--- src/rtl/row_req_ctrl.sv ---
`default_nettype none
// ============================================================================
// row_req_ctrl: latches per-row events as pending requests, presents them to
// a priority arbiter, and hands each granted row address to a ready/valid sink.
// Rev 1.0
// ============================================================================
module row_req_ctrl #(
  parameter int ROWS   = 16,
  parameter int ADDR_W = $clog2(ROWS),
  parameter int CNT_W  = 16
) (
  input  logic              clk_i,
  input  logic              reset_i,
  input  logic [ROWS-1:0]   event_i,
  output logic [ROWS-1:0]   req_o,
  input  logic [ROWS-1:0]   gnt_i,
  output logic [ADDR_W-1:0] addr_o,
  output logic              valid_o,
  input  logic              ready_i,
  output logic [CNT_W-1:0]  drop_cnt_o,
  output logic              gnt_err_o
);

  localparam int SUM_W = CNT_W + 1;

  typedef enum logic [0:0] {
    IDLE = 1'b0,
    SEND = 1'b1
  } state_t;

  state_t              state_q, state_d;
  logic [ROWS-1:0]     pend_q, pend_d;
  logic [ADDR_W-1:0]   addr_q, addr_d;
  logic                valid_q, valid_d;
  logic                err_q, err_d;
  logic [CNT_W-1:0]    drop_q, drop_d;

  logic                w_gnt_any;
  logic                w_gnt_onehot;
  logic                w_gnt_legal;
  logic [ADDR_W-1:0]   w_gnt_idx;
  logic [ROWS-1:0]     w_clr;
  logic [ROWS-1:0]     w_drops;
  logic [SUM_W-1:0]    w_drop_sum;

  always_comb begin
    w_gnt_any    = (gnt_i != '0);
    w_gnt_onehot = w_gnt_any && ((gnt_i & (gnt_i - ROWS'(1))) == '0);
    w_gnt_legal  = w_gnt_onehot && ((gnt_i & ~pend_q) == '0);

    // OR-encode is exact for a one-hot grant; illegal grants never use it.
    w_gnt_idx = '0;
    for (int i = 0; i < ROWS; i++) begin
      if (gnt_i[i]) begin
        w_gnt_idx = w_gnt_idx | ADDR_W'(i);
      end
    end

    state_d = state_q;
    addr_d  = addr_q;
    valid_d = valid_q;
    err_d   = err_q;
    w_clr   = '0;

    case (state_q)
      IDLE: begin
        if (w_gnt_legal) begin
          w_clr   = gnt_i;
          addr_d  = w_gnt_idx;
          valid_d = 1'b1;
          state_d = SEND;
        end else if (w_gnt_any) begin
          err_d = 1'b1;
        end
      end
      SEND: begin
        if (ready_i) begin
          valid_d = 1'b0;
          state_d = IDLE;
        end
      end
      default: state_d = IDLE;
    endcase

    // A row re-armed in the cycle it is granted keeps the new event and is not a drop.
    w_drops = event_i & pend_q & ~w_clr;
    pend_d  = (pend_q & ~w_clr) | event_i;

    w_drop_sum = {1'b0, drop_q};
    for (int i = 0; i < ROWS; i++) begin
      w_drop_sum = w_drop_sum + SUM_W'(w_drops[i]);
    end
    drop_d = w_drop_sum[CNT_W] ? '1 : w_drop_sum[CNT_W-1:0];
  end

  always_ff @(posedge clk_i or negedge reset_i) begin
    if (!reset_i) begin
      state_q <= IDLE;
      pend_q  <= '0;
      addr_q  <= '0;
      valid_q <= 1'b0;
      err_q   <= 1'b0;
      drop_q  <= '0;
    end else begin
      state_q <= state_d;
      pend_q  <= pend_d;
      addr_q  <= addr_d;
      valid_q <= valid_d;
      err_q   <= err_d;
      drop_q  <= drop_d;
    end
  end

  assign req_o      = (reset_i && state_q == IDLE) ? pend_q : '0;
  assign addr_o     = addr_q;
  assign valid_o    = valid_q;
  assign drop_cnt_o = drop_q;
  assign gnt_err_o  = err_q;

endmodule
`default_nettype wire
--- config.mk ---
export PLATFORM = ihp-sg13g2
export DESIGN_NAME = row_req_ctrl
export DESIGN_NICKNAME = d
export VERILOG_FILES = /design/src/rtl/row_req_ctrl.sv
export SDC_FILE = /design/constraint.sdc
export NUM_CORES = 1
export LEC_CHECK = 0
export CAP_MARGIN = 20
export CORE_UTILIZATION = 55
export DETAILED_ROUTE_END_ITERATION = 7
export DONT_BUFFER_PORTS = 1
export PLACE_DENSITY = 0.86
export SKIP_LAST_GASP = 1
export SLEW_MARGIN = 20
export SYNTH_ARGS = -nofsm -noshare
export SYNTH_HDL_FRONTEND = slang
export SYNTH_SLANG_ARGS = --single-unit
--- constraint.sdc ---
create_clock -name clk_i -period 2.8 [get_ports clk_i]
set_input_delay 0.14 -clock clk_i [delete_from_list [all_inputs] [get_ports clk_i]]
set_output_delay 0.14 -clock clk_i [all_outputs]
set_load 0.01 [all_outputs]
==> reports/qor.yml, run 1 <==
antenna_found_initial: 0
numCtsBuffers: 9
hpwl_mm: 11.39
crit_path_start_kind: "flip-flop"
maxSlewHeadroom_pct: 87.81
placed_area_um2: 6545
grt_first_pass_wirelength_mm: 22.69
rows: 27
tapCellCount: 0
netlist.area_leader.share_pct: 31.09
skew_ns: 0.01554
track_usage_pct: 10.05
drt-pass1-iter-count: 4
path_common_cell: "buf_1"
critPathArrivalTime_ns: 3.15
fin_crit_sh_pct: 108.4
setup_viol: 16
mostFrequentLayoutCells: "buf_1 (94), nand2_1 (39), dfrbpq_1 (39)"
synth_nets: 484
crit_type: "flip-flop to flip-flop"
rsz0062_at_grt: "true"
r2r.worst_path.cells: 24
ir_worst_vdd_mv: 9.160
r2r_setup_slack_ns: -0.24
cts_buffer_depth: 2
drv_cap: 0
worstPathMaxFanout: 6
yosys.area.top_type: "dfrbpq_1"
cts_tree: "built"
initial_core_util_pct: 57.28
syn_area_um2: 6145
setup_slack_ns: -0.2364
fillers: 556
violations: "setup timing"
yosysWarningCount: 1
clock_latency_ns: 0.24
core_um2: 10730
fp.dieH_um: 140.7
cts_sinks: 39
cp_slowest_cell: "and4_2"
via_count: 3722
rr_startpoint: "pend_q[11]$_DFF_PN0_"
powerDensity_nw_per_um2: 341.4
routabilityCongestion: 0.5059
status: "finished, violations left"
leakage_uw: 0.2646
ys_ff_latch: 39
worstPathRequired_ns: 2.91
area_growth_pct: 15.88
root_buffer: "buf_4"
hp-class: "input port to async pin"
ioPinCount: 73
slowest_delay_ns: 0.21
end_kind: "flip-flop"
gr-total-overflow: 0
viasPerCell: 6.670
ys_seq_area_share_pct: 31.09
place_inst: 517
wl_metal4_mm: 1.297
grt_max_degree: 41
fin_cells: 558
netlist_instances: 449
grt_pass1_vias: 3492
drc_errors: 0
cts.htree.levels: 3
drive_gt1_share_pct: 9.498
fin_area_um2: 7122
slew_violations: 0
avgSynthCellArea_um2: 13.69
die_area_um2: 19800
clk_pin_slew_worst_paths_ns: 0.05
r2r-end: "drop_cnt_o[6]$_DFF_PN0_"
path_buf_inv: 9
drt-metal2-wl_mm: 7.833
drt-initial-drc-count: 357
routedWlPerCell_um: 26.59
yosysUniqueCellTypes: 39
max_slew.worst_pin.slew_ns: 0.3055
hold_violations: 0
die_x_um: 140.7
wl_mm: 14.84
route.antenna.remaining_nets: 0
layout.nets: 594
max_freq_ghz: 0.3293
drv_fanout: 0
synth.area.top_cells: "dfrbpq_1 (31%), a21o_1 (6.0%), o21ai_1 (5.3%)"
num_antenna_cells: 0
mostFrequentLayoutCell: "buf_1"
crit_chain: "inv_2 -> o21ai_1 -> and4_2 -> buf_1 -> and4_1 -> and3_2 -> a221oi_1 -> buf_1 -> buf_1 -> xnor2_1 -> and2_1 -> mux2_1 -> a221oi_1 -> buf_2 -> buf_2 -> a22oi_1 -> buf_1 -> o21ai_1 -> nor4_2 -> a21oi_2 -> buf_8 -> buf_1 -> nor3_2 -> mux2_1"
wl_metal3_mm: 5.699
total_power_uw: 2431
fin_crit_ns: 3.036
port_buffers: 0
crit_family: "simple AND/OR/NAND/NOR gates"
tns_ns: -2.990
## layer usage
layer / global-route usage (%) / vias up / part of all wire [%]
Metal1: - / 1810 / -
Metal4: 0.5898 / 4 / 8.7
Metal2: 27.67 / 1709 / 53
Metal3: 13.72 / 199 / 38
Metal5: 0 / - / 0.040
## stage by stage
| stage | util [%] | hold WS, ns | setup slack (ns) |
|---|---|---|---|
| after CTS | 64.20 | 0.0003832 | -0.1525 |
| after floorplan | - | 0.2370 | -0.1253 |
| after global placement | 61.00 | 0.2387 | -0.1160 |
| after global routing | 66.38 | 0.00004086 | -0.4665 |
| final | 66.38 | 0.009229 | -0.2364 |
| after detailed placement | 61.00 | 0.2411 | -0.2973 |
## state kept, by name, indices dropped and copies added (netlist names)
name        flops
gnt_err_o       1
addr_o          4
pend_q         16
state_q         1
drop_cnt_o     16
valid_o         1
## worst max path at each step
stage / startpoint / end / cells after the start
after floorplan: gnt_i[0] / drop_cnt_o[14]$_DFF_PN0_ / 17
after global placement: gnt_i[9] / drop_cnt_o[14]$_DFF_PN0_ / 17
after detailed placement: gnt_i[9] / drop_cnt_o[4]$_DFF_PN0_ / 21
after CTS: pend_q[11]$_DFF_PN0_ / drop_cnt_o[14]$_DFF_PN0_ / 18
after global routing: pend_q[8]$_DFF_PN0_ / drop_cnt_o[11]$_DFF_PN0_ / 21
final: pend_q[11]$_DFF_PN0_ / drop_cnt_o[6]$_DFF_PN0_ / 24
## final cells by class
class,count,area (um2),share of cell area (%)
Timing Repair Buffer,123,1074,15.08
Clock buffer,9,130.6,1.834
Inverter,20,110.7,1.554
Multi-Input combinational cell,366,3890,54.62
Sequential cell,39,1911,26.83
Clock inverter,1,5.443,0.07643
## cell usage after synthesis (all sizes together)
cell type and count:
a21o 30, a21oi 28, a221oi 5, a22oi 12, and2 35, and3 4
and4 5, buf 24, dfrbpq 39, inv 20, mux2 17, nand2 39
nand2b 11, nand3 20, nand3b 3, nand4 12, nor2 35, nor2b 9
nor3 5, nor4 10, o21ai 36, or2 23, or3 2, or4 1
xnor2 19, xor2 5
## power breakdown
part	total, uW	switching (uW)	internal [uW]
registers	940	95.6	845
clock network	248	129	119
logic	1240	641	602
## what timing repair did
item	CTS	global route
resized for setup	8	7
hold buffers	5	10
endpoints found under the setup margin	16	16
setup buffers	10	6
endpoints found under the hold margin	5	13
pin swaps	20	7
## logic make-up after synthesis
| group | Yosys count | synth area share (%) |
|---|---|---|
| AND/OR/NAND/NOR | 214 | 32.51 |
| multiplexers | 17 | 5.079 |
| flip-flops | 39 | 31.09 |
| AO/OA/AOI/OAI | 111 | 19.16 |
| XOR/XNOR | 24 | 5.669 |
| buffers and inverters | 44 | 6.496 |
Note: power is estimated with default switching activity, not from simulation.
==> run 2: changes to the inputs <==
--- a/config.mk
+++ b/config.mk
@@ -6,10 +6,12 @@
 export NUM_CORES = 1
 export LEC_CHECK = 0
 export CAP_MARGIN = 20
-export CORE_UTILIZATION = 55
+export CELL_PAD_IN_SITES_DETAIL_PLACEMENT = 1
+export CELL_PAD_IN_SITES_GLOBAL_PLACEMENT = 2
+export CORE_UTILIZATION = 36
 export DETAILED_ROUTE_END_ITERATION = 7
 export DONT_BUFFER_PORTS = 1
-export PLACE_DENSITY = 0.86
+export PLACE_DENSITY = 0.9
 export SKIP_LAST_GASP = 1
 export SLEW_MARGIN = 20
 export SYNTH_ARGS = -nofsm -noshare
==> reports/qor.yml, run 2 (synthesis results as in run 1) <==
status: "finished, violations left"
violations: "fanout limit, setup timing"
slowest_delay_ns: 0.24
grt_first_pass_wirelength_mm: 25.50
wl_metal4_um: 618
cp_slowest_cell: "a221oi_1"
hpwl_mm: 13.01
crit_path_start_kind: "flip-flop"
hp-class: "input port to async pin"
setup_slack_ns: -0.3734
cts_tree: "built"
critPathArrivalTime_ns: 3.30
crit_chain: "nand2b_1 -> nand4_1 -> nor4_2 -> and3_1 -> buf_2 -> nand4_1 -> a221oi_1 -> xor2_1 -> buf_1 -> o21ai_1 -> a22oi_1 -> buf_1 -> or3_1 -> and4_1 -> nor4_2 -> buf_2 -> buf_2 -> buf_8 -> nor2_2 -> xnor2_1 -> a21o_1"
die_x_um: 165.7
routabilityCongestion: 0.4934
routedWlPerCell_um: 29.15
fin_hold_ws_ns: 0.005683
placed_area_um2: 6679
grt_max_degree: 41
path_buf_inv: 6
port_buffers: 0
place_ws_ns: -0.5040
viasPerCell: 6.361
mostFrequentLayoutCells: "buf_1 (116), nand2_1 (39), dfrbpq_1 (39)"
fin_crit_sh_pct: 113.3
via_count: 3734
initial_core_util_pct: 36.76
grt_pass1_vias: 3674
route.antenna.remaining_nets: 0
setup_viol: 16
drive_gt1_share_pct: 9.710
tns_ns: -5.229
powerDensity_nw_per_um2: 344.8
fp.dieH_um: 165.7
wl_metal3_mm: 6.790
drt-metal2-wl_mm: 9.700
wl_mm: 17.11
topRoutingLayerUsed: "Metal4"
root_buffer: "buf_4"
rows: 34
regArea_um2: 1911
ir_worst_vdd_mv: 8.837
tapCellCount: 0
max_freq_ghz: 0.3151
antenna_found_initial: 0
slew_violations: 0
die_area_um2: 27440
fin_area_um2: 7426
clk_pin_slew_worst_paths_ns: 0.05
numCtsBuffers: 9
layout.nets: 623
drt-pass1-iter-count: 4
worstPathMaxFanout: 4
area_growth_pct: 20.84
rsz0062_at_grt: "true"
crit_type: "flip-flop to flip-flop"
multi_input_area_um2: 3894
gr-total-overflow: 0
place_inst: 534
drv_cap: 0
maxSlewHeadroom_pct: 87.21
cts_sinks: 39
drv_fanout: 1
drc_errors: 0
mostFrequentLayoutCell: "buf_1"
core_um2: 16720
crit_family: "simple AND/OR/NAND/NOR gates"
fillers: 1261
hold_violations: 0
end_kind: "flip-flop"
path_common_cell: "buf_2"
cts_buffer_depth: 2
fin_crit_ns: 3.173
fin_cells: 587
worstPathRequired_ns: 2.92
leakage_uw: 0.5519
track_usage_pct: 8.033
skew_ns: 0.008118
drt-initial-drc-count: 345
clock_latency_ns: 0.24
cts.htree.levels: 3
num_antenna_cells: 0
ioPinCount: 73
max_slew.worst_pin.slew_ns: 0.3207
[run 2: path summary, 6_finish.rpt]
| kind | from | endpoint | slack, ns | depth (start not counted) |
|---|---|---|---|---|
| max | pend_q[15]$_DFF_PN0_ | drop_cnt_o[3]$_DFF_PN0_ | -0.37 | 21 |
| min | reset_i | drop_cnt_o[6]$_DFF_PN0_ | 0.006 | 0 |
| max reg2reg | pend_q[15]$_DFF_PN0_ | drop_cnt_o[3]$_DFF_PN0_ | -0.37 | 21 |
| min reg2reg | gnt_err_o$_DFFE_PN0P_ | gnt_err_o$_DFFE_PN0P_ | 0.33 | 1 |
| max in group asynchronous | reset_i | drop_cnt_o[1]$_DFF_PN0_ | 2.14 | 1 |
| min in group clk_i | ready_i | valid_o$_DFFE_PN0P_ | 0.03 | 2 |
[run 2: metal layers]
metal | up-vias | global-route usage, %
Metal1 | 1876 | -
Metal5 | - | 0
Metal4 | 0 | 0.2143
Metal2 | 1764 | 21.93
Metal3 | 94 | 11.32
[run 2: power by group]
| part | switching [uW] | internal [uW] |
|---|---|---|
| combinational | 675 | 683 |
| clock | 143 | 119 |
| sequential | 96.3 | 844 |
[run 2: final cells by class]
| type | count | share of cell area (%) |
|---|---|---|
| Clock buffer | 9 | 1.759 |
| Clock inverter | 1 | 0.07330 |
| Inverter | 20 | 1.466 |
| Multi-Input combinational cell | 366 | 52.43 |
| Sequential cell | 39 | 25.73 |
| Timing Repair Buffer | 152 | 18.54 |
[run 2: what timing repair did]
action | 4_1_cts | 5_1_grt
setup buffers | 11 | 14
endpoints found under the setup margin | 16 | 16
endpoints found under the hold margin | 10 | 16
hold buffers | 10 | 8
gates resized for setup | 5 | 17
pin swaps | 11 | 27
[run 2: stage by stage]
step	utilization, %	total power, uW
finish	44.42	2561
global route	44.42	2722
CTS	42.35	2309
detailed placement	39.95	1996
global placement	39.95	1937
floorplan	-	1666
==> run 3: changes to the inputs <==
--- a/config.mk
+++ b/config.mk
@@ -11,7 +11,7 @@
 export CORE_UTILIZATION = 36
 export DETAILED_ROUTE_END_ITERATION = 7
 export DONT_BUFFER_PORTS = 1
-export PLACE_DENSITY = 0.9
+export PLACE_DENSITY = 0.85
 export SKIP_LAST_GASP = 1
 export SLEW_MARGIN = 20
 export SYNTH_ARGS = -nofsm -noshare
==> reports/qor.yml, run 3 (synthesis results as in run 1) <==
track_usage_pct: 8.229
clk_pin_slew_worst_paths_ns: 0.05
leakage_uw: 0.5646
tapCellCount: 0
rsz0062_at_grt: "true"
gr-total-overflow: 0
r2r-end: "drop_cnt_o[8]$_DFF_PN0_"
grt_pass1_vias: 3759
port_buffers: 0
hpwl_mm: 12.92
powerDensity_nw_per_um2: 333.9
ioPinCount: 73
max_slew.worst_pin.slew_ns: 0.3404
path_common_cell: "nand4_1"
worstPathRequired_ns: 2.91
fp.dieH_um: 165.7
area_growth_pct: 18.81
cp_slowest_cell: "a221oi_1"
hold_violations: 0
violations: "fanout limit, setup timing"
crit_type: "flip-flop to flip-flop"
clock_latency_ns: 0.24
setup_slack_ns: -0.2652
fin_crit_sh_pct: 109.5
die_area_um2: 27440
grt_first_pass_wirelength_mm: 25.89
worstPathMaxFanout: 3
crit_path_start_kind: "flip-flop"
routabilityCongestion: 0.5038
rows: 34
grt_use_metal3_pct: 12.20
grt_max_degree: 41
fin_util_pct: 43.67
die_x_um: 165.7
drv_fanout: 1
status: "finished, violations left"
viasPerCell: 6.337
via_count: 3688
critPathArrivalTime_ns: 3.17
r2r_setup_slack_ns: -0.27
rr_startpoint: "pend_q[8]$_DFF_PN0_"
num_antenna_cells: 0
cts_sinks: 39
place_ws_ns: -0.3754
r2r.worst_path.cells: 19
core_um2: 16720
max_freq_ghz: 0.3262
drv_cap: 0
fin_crit_ns: 3.065
crit_chain: "nand2b_1 -> nand4_1 -> nor4_2 -> and3_1 -> nand4_1 -> a221oi_1 -> buf_1 -> nand3b_1 -> nand4_1 -> mux2_2 -> a221oi_1 -> mux2_2 -> and4_1 -> nor4_2 -> buf_2 -> o21ai_1 -> buf_1 -> a21o_1 -> a22oi_1"
root_buffer: "buf_4"
initial_core_util_pct: 36.76
mostFrequentLayoutCells: "buf_1 (117), nand2_1 (38), dfrbpq_1 (37)"
hp-class: "input port to async pin"
route.antenna.remaining_nets: 0
mostFrequentLayoutCell: "buf_1"
drt-initial-drc-count: 255
cts_buffer_depth: 2
drt-pass1-iter-count: 4
use_metal2_pct: 21.55
drive_gt1_share_pct: 9.450
setup_viol: 16
path_buf_inv: 3
antenna_found_initial: 0
grt_util_metal4_pct: 0.3298
fillers: 1241
ir_worst_vdd_mv: 6.366
routedWlPerCell_um: 29.16
drc_errors: 0
skew_ns: 0.009985
slew_violations: 0
grt.busiest_layer: "Metal2"
maxSlewHeadroom_pct: 86.42
numCtsBuffers: 9
slowest_delay_ns: 0.25
end_kind: "flip-flop"
cts_tree: "built"
wl_mm: 16.97
cts.htree.levels: 3
layout.nets: 618
crit_family: "simple AND/OR/NAND/NOR gates"
==> run 3: cell types whose count changed in the layout (fill, tap and decap cells not counted), sizes merged <==
cell,before,now
dlygate4sd3,18,17
buf,143,139
==> run 3: per-stage QoR <==
step | TNS (ns) | power (uW) | hold slack (ns) | instances | instance area [um2]
floorplan | -0.8947 | 1666 | 0.2370 | 449 | 6173
global placement | -1.694 | 1938 | 0.2390 | 529 | 6633
detailed placement | -4.896 | 1991 | 0.2413 | 529 | 6633
CTS | -1.731 | 2361 | 0.004991 | 570 | 7136
global route | -6.497 | 2607 | 0.01026 | 582 | 7301
finish | -3.315 | 2438 | 0.005736 | 582 | 7301
==> run 3: worst max-delay path by stage <==
| stage | endpoint | depth (start not counted) | slack, ns | start |
|---|---|---|---|---|
| 4_1_cts | drop_cnt_o[14]$_DFF_PN0_ | 18 | -0.15 | pend_q[13]$_DFF_PN0_ |
| 2_1_floorplan | drop_cnt_o[14]$_DFF_PN0_ | 17 | -0.13 | gnt_i[0] |
| 3_5_place_dp | drop_cnt_o[14]$_DFF_PN0_ | 18 | -0.38 | gnt_i[1] |
| 5_1_grt | drop_cnt_o[8]$_DFF_PN0_ | 19 | -0.44 | pend_q[13]$_DFF_PN0_ |
| 6_report | drop_cnt_o[8]$_DFF_PN0_ | 19 | -0.27 | pend_q[8]$_DFF_PN0_ |
| 3_3_place_gp | drop_cnt_o[14]$_DFF_PN0_ | 17 | -0.15 | gnt_i[1] |
==> run 3: cell type report <==
cell class                 count  area [um2]  share of cell area, %
timing repair buffer         147        1250                  17.12
multi-input combinational    366        3890                  53.28
clock buffer                   9       130.6                  1.789
clock inverter                 1       5.443                0.07455
inverter                      20       110.7                  1.516
sequential                    39        1914                  26.22
==> run 3: what timing repair did <==
item                                    in CTS  in global routing
endpoints found under the setup margin      16                 16
hold buffers                                10                  7
endpoints found under the hold margin       10                 15
setup buffers                               22                  6
resized for setup                           13                  4
pin swaps                                   20                 12
==> run 3: power by group <==
group	internal [uW]	switching, uW
logic	577	656
registers	844	96.5
clock network	119	144
total	1540	896
==> run 3: layer usage <==
metal	routed length, um	share of wire [%]
Metal4	553	3.3
Metal5	35	0.21
Metal2	9430	56
Metal3	6952	41
